$ cat config.mk
export PLATFORM = ihp-sg13g2
export DESIGN_NAME = bt_rx
export DESIGN_NICKNAME = d
export VERILOG_FILES = /design/src/rtl/bt_pkg.sv /design/src/rtl/bt_baud_tick.sv /design/src/rtl/bt_rx.sv
export SDC_FILE = /design/constraint.sdc
export NUM_CORES = 1
export LEC_CHECK = 0
export BUFFER_PORTS_ARGS = -buffer_cell sg13g2_buf_2
export CORE_ASPECT_RATIO = 0.8
export CORE_UTILIZATION = 59
export CTS_CLUSTER_SIZE = 7
export DETAILED_ROUTE_END_ITERATION = 6
export GPL_ROUTABILITY_DRIVEN = 0
export PLACE_DENSITY = 0.79
export SLEW_MARGIN = 20
export SYNTH_ARGS = -nofsm -noshare
export SYNTH_HDL_FRONTEND = slang
export SYNTH_SLANG_ARGS = --single-unit
$ cat constraint.sdc
create_clock -name clk -period 1.4 [get_ports clk]
set_input_delay 0.21 -clock clk [delete_from_list [all_inputs] [get_ports clk]]
set_output_delay 0.21 -clock clk [all_outputs]
set_load 0.05 [all_outputs]
$ cat src/rtl/bt_pkg.sv
// Shared definitions for the Bluetooth UART transmit and receive blocks:
// state encoding, oversampling ratio and the baud tick divider formula.
package bt_pkg;

  localparam int unsigned OVERSAMPLE = 16;

  localparam logic [2:0] IDLE   = 3'd0;
  localparam logic [2:0] START  = 3'd1;
  localparam logic [2:0] DATA   = 3'd2;
  localparam logic [2:0] PARITY = 3'd3;
  localparam logic [2:0] STOP   = 3'd4;

  typedef enum logic [2:0] {
    StIdle   = IDLE,
    StStart  = START,
    StData   = DATA,
    StParity = PARITY,
    StStop   = STOP
  } bt_state_e;

  // Last value of the oversampling tick counter; one tick per 1/16 bit.
  function automatic int unsigned tick_max(input int unsigned clk_freq,
                                           input int unsigned baud_rate);
    return clk_freq / (baud_rate * OVERSAMPLE) - 1;
  endfunction

endpackage

$ cat src/rtl/bt_baud_tick.sv
// 16x oversampling tick generator with synchronous clear, shared by the
// Bluetooth UART transmitter and receiver.
module bt_baud_tick
  import bt_pkg::*;
#(
  parameter int unsigned CLK_FREQ  = 50000000,
  parameter int unsigned BAUD_RATE = 9600
) (
  input  logic clk,
  input  logic reset,
  input  logic clear,
  output logic tick
);

  localparam logic [15:0] TickMax = 16'(tick_max(CLK_FREQ, BAUD_RATE));

  logic [15:0] cnt_q, cnt_d;

  assign tick = (cnt_q == TickMax);

  always_comb begin
    cnt_d = tick ? 16'd0 : cnt_q + 16'd1;
    if (clear) cnt_d = 16'd0;
  end

  always_ff @(posedge clk) begin
    if (reset) cnt_q <= 16'd0;
    else       cnt_q <= cnt_d;
  end

endmodule

$ cat src/rtl/bt_rx.sv
// Bluetooth UART receiver: 8N1 frames, 16x oversampling, mid-bit sampling.
// Define BT_RX_PARITY_EN to receive 8E1 frames instead.
module bt_rx
  import bt_pkg::*;
#(
  parameter int unsigned CLK_FREQ  = 50000000,
  parameter int unsigned BAUD_RATE = 9600
) (
  input  logic       clk,
  input  logic       reset,
  input  logic       rx,
  output logic [7:0] data_out,
  output logic       data_valid,
  output logic       busy,
  output logic       frame_error
);

  logic rx_s1, rx_s2, rx_prev;
  logic tick, tick_clear;

  bt_state_e   state_q, state_d;
  logic [3:0]  sample_cnt_q, sample_cnt_d;
  logic [2:0]  bit_cnt_q, bit_cnt_d;
  logic [7:0]  shift_q, shift_d;
  logic [7:0]  data_out_q, data_out_d;
  logic        data_valid_q, data_valid_d;
  logic        frame_error_q, frame_error_d;
  logic        frame_ok;
`ifdef BT_RX_PARITY_EN
  logic        parity_err_q, parity_err_d;
`endif

  bt_baud_tick #(
    .CLK_FREQ  (CLK_FREQ),
    .BAUD_RATE (BAUD_RATE)
  ) u_baud_tick (
    .clk   (clk),
    .reset (reset),
    .clear (tick_clear),
    .tick  (tick)
  );

`ifdef BT_RX_PARITY_EN
  assign frame_ok = rx_s2 & ~parity_err_q;
`else
  assign frame_ok = rx_s2;
`endif

  always_comb begin
    state_d       = state_q;
    sample_cnt_d  = tick ? sample_cnt_q + 4'd1 : sample_cnt_q;
    bit_cnt_d     = bit_cnt_q;
    shift_d       = shift_q;
    data_out_d    = data_out_q;
    data_valid_d  = 1'b0;
    frame_error_d = 1'b0;
    tick_clear    = 1'b0;
`ifdef BT_RX_PARITY_EN
    parity_err_d  = parity_err_q;
`endif

    case (state_q)
      StIdle: begin
        // Edge-triggered so a line stuck low cannot restart the receiver.
        if (rx_prev && !rx_s2) begin
          state_d      = StStart;
          sample_cnt_d = 4'd0;
          tick_clear   = 1'b1;
        end
      end
      StStart: begin
        if (tick && sample_cnt_q == 4'd7) begin
          if (!rx_s2) begin
            state_d      = StData;
            sample_cnt_d = 4'd0;
            bit_cnt_d    = 3'd0;
          end else begin
            state_d = StIdle;
          end
        end
      end
      StData: begin
        if (tick && sample_cnt_q == 4'd15) begin
          shift_d   = {rx_s2, shift_q[7:1]};
          bit_cnt_d = bit_cnt_q + 3'd1;
          if (bit_cnt_q == 3'd7) begin
`ifdef BT_RX_PARITY_EN
            state_d = StParity;
`else
            state_d = StStop;
`endif
          end
        end
      end
`ifdef BT_RX_PARITY_EN
      StParity: begin
        if (tick && sample_cnt_q == 4'd15) begin
          parity_err_d = rx_s2 ^ (^shift_q);
          state_d      = StStop;
        end
      end
`endif
      StStop: begin
        if (tick && sample_cnt_q == 4'd15) begin
          if (frame_ok) begin
            data_out_d   = shift_q;
            data_valid_d = 1'b1;
          end else begin
            frame_error_d = 1'b1;
          end
          state_d = StIdle;
        end
      end
      default: state_d = StIdle;
    endcase
  end

  always_ff @(posedge clk) begin
    if (reset) begin
      rx_s1         <= 1'b1;
      rx_s2         <= 1'b1;
      rx_prev       <= 1'b1;
      state_q       <= StIdle;
      sample_cnt_q  <= 4'd0;
      bit_cnt_q     <= 3'd0;
      shift_q       <= 8'h00;
      data_out_q    <= 8'h00;
      data_valid_q  <= 1'b0;
      frame_error_q <= 1'b0;
`ifdef BT_RX_PARITY_EN
      parity_err_q  <= 1'b0;
`endif
    end else begin
      rx_s1         <= rx;
      rx_s2         <= rx_s1;
      rx_prev       <= rx_s2;
      state_q       <= state_d;
      sample_cnt_q  <= sample_cnt_d;
      bit_cnt_q     <= bit_cnt_d;
      shift_q       <= shift_d;
      data_out_q    <= data_out_d;
      data_valid_q  <= data_valid_d;
      frame_error_q <= frame_error_d;
`ifdef BT_RX_PARITY_EN
      parity_err_q  <= parity_err_d;
`endif
    end
  end

  assign data_out    = data_out_q;
  assign data_valid  = data_valid_q;
  assign frame_error = frame_error_q;
  assign busy        = (state_q != StIdle);

endmodule

# Word level (Yosys, flattened, before mapping)

Index checks and enable logic that the tools add are counted.

Output and inout bits: 11
Register bits after elaboration: 47
Input port bits: 3
Logic and storage cells: 62

Bitwise gates (word level): 2
Reductions and logical operators: 13
Add/subtract/negate cells: 3
Mux-type cells: 20
Equal/unequal tests: 13

Operators with widths:

| cell                  | count |
|---|---|
| $mux 3                | 8 |
| $add 16x1->16 const B | 1 |
| $eq 16x9->1 const B   | 1 |
| $mux 4                | 4 |
| $ne 2x2->1 const B    | 6 |
| $pmux 3 s4            | 1 |
| $pmux 4 s2            | 1 |
| $eq 3x3->1 const B    | 2 |
| $pmux 3 s2            | 1 |
| $reduce_or 3->1       | 2 |
| $reduce_and 5->1      | 1 |
| $add 4x1->4 const B   | 1 |
| $eq 4x3->1 const B    | 1 |
| $eq 4x4->1 const B    | 1 |
| $mux 1                | 4 |
| $reduce_and 4->1      | 1 |
| $add 3x1->3 const B   | 1 |
| $eq 3x1->1 const B    | 1 |
| $eq 3x2->1 const B    | 1 |
| $logic_and 1x1->1     | 3 |
| $logic_not 3->1       | 1 |
| $reduce_and 3->1      | 1 |
| $reduce_bool 3->1     | 1 |
| $mux 2                | 1 |
| other kinds (4)       | 5 |

# Longest topological paths before layout

Depth after elaboration: 5
Depth in mapped cells: 8
Mapped depth without buffers: 5

# Cells and area by module

A second synthesis with hierarchy kept.

Cell total of the unflattened synthesis: 248
Area total of the unflattened synthesis: 4,278.3 µm²

Modules (own cells, without submodules):

| module       | cells an instance | area an instance (µm²) | instances | seq. area each (µm²) |
|---|---|---|---|---|
| bt_rx        | 162               | 2,701.6                | 1         | 1,518.7 |
| bt_baud_tick | 86                | 1,576.7                | 1         | 783.8 |

# Worst setup path after synthesis

Ideal clock, no wire load.

Path kind: flip-flop to flip-flop
Start: register u_baud_tick.cnt_q[11]
End: register shift_q[7]
Stages on the path, launching flop included: 8
Clock period less this slack: 1.229 ns
Buffers on the path: 2
Setup time: 0.126 ns
Setup slack: 0.171 ns
Data arrival time: 1.103 ns
Required time: 1.274 ns
Cell sequence: dfrbpq_1 > nor4_2 > nand4_1 > buf_4 > nor4_2 > buf_8 > nand2_1 > a21oi_1

Cells in the longest elaborated chain, start to end: 3

RTL lines:

| element                    | line               | text |
|---|---|---|
| start, declared            | bt_baud_tick.sv:17 | `logic [15:0] cnt_q, cnt_d;` |
| start signal, assigned     | bt_baud_tick.sv:28 | `else cnt_q <= cnt_d;` |
| $eq 16x9->1                | bt_baud_tick.sv:19 | `assign tick = (cnt_q == TickMax);` |
| $logic_and 1x1->1          | bt_rx.sv:83        | `if (tick && sample_cnt_q == 4'd15) begin` |
| $reduce_and 2->1 (no line) | n/a                |  |
| end signal, assigned       | bt_rx.sv:140       | `shift_q <= shift_d;` |
| end, declared              | bt_rx.sv:24        | `logic [7:0] shift_q, shift_d;` |

No other way between the ends.
A chain may end at the register's enable or synchronous reset.

# Final worst setup path

Start: register u_baud_tick.cnt_q[6]
End: register shift_q[5]

Same word-level chain as after synthesis.

==> results_dict.tcl <==
set metrics [dict create \
    r2r_slack_ns 0.12 \
    ir_drop_mv 5.571 \
    first_iter_violations 71 \
    initial_core_util 0.6194 \
    ys_seq_area_frac 0.5530 \
    yosysTopAreaCellShare 0.5530 \
    cp_top_family "simple AND/OR/NAND/NOR gates" \
    setup_tns_ns 0 \
    p_sw_w 0.0003200 \
    drive_gt1_frac 0.1094 \
    tap_cells 0 \
    cts_buffer_depth 2 \
    multi_input_area_mm2 0.001695 \
    fanout_violations 0 \
    insertion_delay_ns 0.23 \
    num_rows 19 \
    fmax_mhz 781.9 \
    die_w_um 128.9 \
    final_nets 324 \
    ant_nets 0 \
    finalMaxSlewViolations 0 \
    grtUsageTotal 0.06137 \
    die-area_mm2 0.01420 \
    reg2reg_depth 7 \
    min-delay-start "rx" \
    r2r_start "u_baud_tick.cnt_q[6]$_SDFF_PP0_" \
    grt_antenna_before_repair 0 \
    clock-sinks 47 \
    avgViaCountPerCell 5.159 \
    endpoint_kind "flop" \
    hold_buffers 0 \
    synth_cells 241 \
    metal4_length_um 118 \
    min_period_over_period 0.9135 \
    wl_metal2_um 2905 \
    powerDensity_mw_per_mm2 498.1 \
    ys_warn_count 1 \
    p_int_w 0.002071 \
    cpPeakStageDelay_ns 0.23 \
    worstHoldPathCells 2 \
    rsz0062_at_grt "false" \
    path_clk_slew_ns 0.05 \
    syn-cell-area_mm2 0.004164 \
    crit_slowest_cell "dfrbpq_1" \
    wire_per_inst_um 17.98 \
    power.combinational.fraction 0.024 \
    synthToLayoutAreaGrowth_pct 15.29 \
    cp-start-kind "flop" \
    yosys.area.top_type "dfrbpq_1" \
    synthDistinctLibCells 29 \
    syn_area_per_cell_um2 17.28 \
    crit_chain "nor2b_1 -> nand4_1 -> buf_2 -> nor4_2 -> buf_2 -> nand2_1 -> a21oi_1" \
    numCtsBuffers 9 \
    seqCellArea_mm2 0.002302 \
    min_path_type "input pin to flop" \
    p_sw_frac 0.1338 \
    placed_cells 308 \
    worstMarginPinSlew_ns 0.2703 \
    ioPinCount 14 \
    crit_top_cell "buf_2" \
    crit_fanout 8 \
    worstPathArrival_ns 1.38 \
    top_layer_used "Metal4" \
    holdPathEnd "rx_s1$_SDFF_PP1_" \
    dr.pass1.iters 4 \
    die_h_um 110.1 \
    grt_max_degree 9 \
    r2r-end "shift_q[5]$_SDFFE_PP0P_" \
    cp.required_ns 1.50 \
    final_cells 320 \
    seqPwrFrac 0.763 \
    ctsHtreeMaxLevel 3 \
    grt_pass1_vias 1734 \
    hpwlAfterDp_um 4391 \
    cts_tree "built" \
    overflow 0 \
    n_antenna_cell 0 \
    status "finished clean" \
    leakagePower_nw 137.0 \
    final_cell_mix "dfrbpq_1, tiehi, nor2_1, nand2_1, nand2b_1" \
    grt_pass1_wl_um 9676 \
    fin_crit_ns 1.279 \
    synth_seq_cells 47 \
    dr_wl_metal3_um 2727 \
    numPortBuffers 13 \
    core_mm2 0.006722 \
    wl_um 5752 \
    final_hold_viol_count 0 \
    worst-path-buf-inv 2 \
    slew-limit-headroom 0.8922 \
    nFillCells 328 \
    skew_ns 0.005740 \
    synth.area.top_cells "dfrbpq_1, nand2b_1, nor2_1" \
    root_buffer "buf_4" \
    drc 0 \
    vias 1651 \
    power.share.clock 0.213 \
    cap_violations 0 \
    worstSetupPathType "flop to flop" \
    setup_viol 0 \
]
## area by class of cell
type / count / area share
Clock inverter: 1 / 0.001134
Clock buffer: 9 / 0.02721
Multi-Input combinational cell: 175 / 0.3530
Tie cell: 47 / 0.07105
Inverter: 8 / 0.009070
Timing Repair Buffer: 33 / 0.05896
Sequential cell: 47 / 0.4796
## state kept, by name, summed over array words and instances (netlist names)
| signal | cells |
|---|---|
| u_baud_tick.cnt_q | 16 |
| rx_s1 | 1 |
| rx_prev | 1 |
| state_q | 3 |
| sample_cnt_q | 4 |
| frame_error | 1 |
| data_out | 8 |
| shift_q | 8 |
| data_valid | 1 |
| bit_cnt_q | 3 |
| frame_ok | 1 |
## worst max-delay path by stage
stage,from,to,slack (ns),cells past startpoint
detailed placement,u_baud_tick.cnt_q[11]$_SDFF_PP0_,data_out[1]$_SDFFE_PP0P_,0.03,7
global placement,u_baud_tick.cnt_q[11]$_SDFF_PP0_,data_out[4]$_SDFFE_PP0P_,0.07,7
CTS,u_baud_tick.cnt_q[11]$_SDFF_PP0_,data_out[4]$_SDFFE_PP0P_,0.01,7
floorplan,u_baud_tick.cnt_q[11]$_SDFF_PP0_,shift_q[7]$_SDFFE_PP0P_,0.17,7
global route,u_baud_tick.cnt_q[11]$_SDFF_PP0_,shift_q[5]$_SDFFE_PP0P_,0.006,7
finish,u_baud_tick.cnt_q[6]$_SDFF_PP0_,shift_q[5]$_SDFFE_PP0P_,0.12,7
## power groups by stage
stage          clock network [W]  logic (W)  registers, W
6_report                0.000509  0.0000574       0.00183
5_1_grt                 0.000575  0.0000670       0.00182
4_1_cts                 0.000526  0.0000546       0.00182
3_5_place_dp                   0  0.0000546       0.00185
3_3_place_gp                   0  0.0000536       0.00185
2_1_floorplan                  0  0.0000451       0.00184
## worst reg2reg max path, stage by stage, from the launching register on
cell and delay [ns]:
dfrbpq_1 0.23, nor2b_1 0.13, nand4_1 0.10, buf_2 0.15, nor4_2 0.23, buf_2 0.17
nand2_1 0.07, a21oi_1 0.09
## metal layers
| layer | track usage | up-vias |
|---|---|---|
| Metal5 | 0 | - |
| Metal3 | 0.1050 | 21 |
| Metal1 | - | 947 |
| Metal2 | 0.1427 | 683 |
| Metal4 | 0.001294 | 0 |
## through the flow
step           total power [W]  worst slack, ns  hold WS [ns]  area, µm²    util
2_1_floorplan         0.001890           0.1711        0.2665       4498       -
3_3_place_gp          0.001902          0.07138        0.2806       4638  0.6899
3_5_place_dp          0.001903          0.02801        0.2782       4638  0.6899
4_1_cts               0.002405          0.01205        0.1392       4774  0.7101
5_1_grt               0.002465         0.005690        0.1204       4801  0.7142
6_report              0.002391           0.1211        0.1475       4801  0.7142
## cells in the mapped netlist, drive strengths merged
| master | number |
|---|---|
| a21o | 1 |
| a21oi | 19 |
| a221oi | 1 |
| a22oi | 2 |
| and2 | 1 |
| and3 | 1 |
| and4 | 2 |
| buf | 10 |
| dfrbpq | 47 |
| inv | 8 |
| mux2 | 1 |
| nand2 | 26 |
| nand2b | 26 |
| nand3 | 6 |
| nand3b | 3 |
| nand4 | 8 |
| nor2 | 30 |
| nor2b | 9 |
| nor3 | 6 |
| nor4 | 7 |
| o21ai | 2 |
| or2 | 6 |
| tiehi | 1 |
| xnor2 | 8 |
| xor2 | 10 |
## logic make-up (layout without fill, tap and decap cells)
group	count (synthesis)	count (layout)	share of synthesized area
DFF	47	47	0.5530
xor gates and xnor gates	18	18	0.06275
and+or+nand+nor	131	131	0.2824
AOI/OAI and AO/OA	25	25	0.05750
muxes	1	1	0.004357
buffers and inverters	18	51	0.03834
other	1	47	0.001743
## repair_timing
action / CTS / global route
gates resized for setup: 0 / 4
endpoints found under the setup margin: 0 / 20
setup buffers: 0 / 2
endpoints found under the hold margin: 0 / 0
No activity file was read; power rests on OpenSTA's default activity.
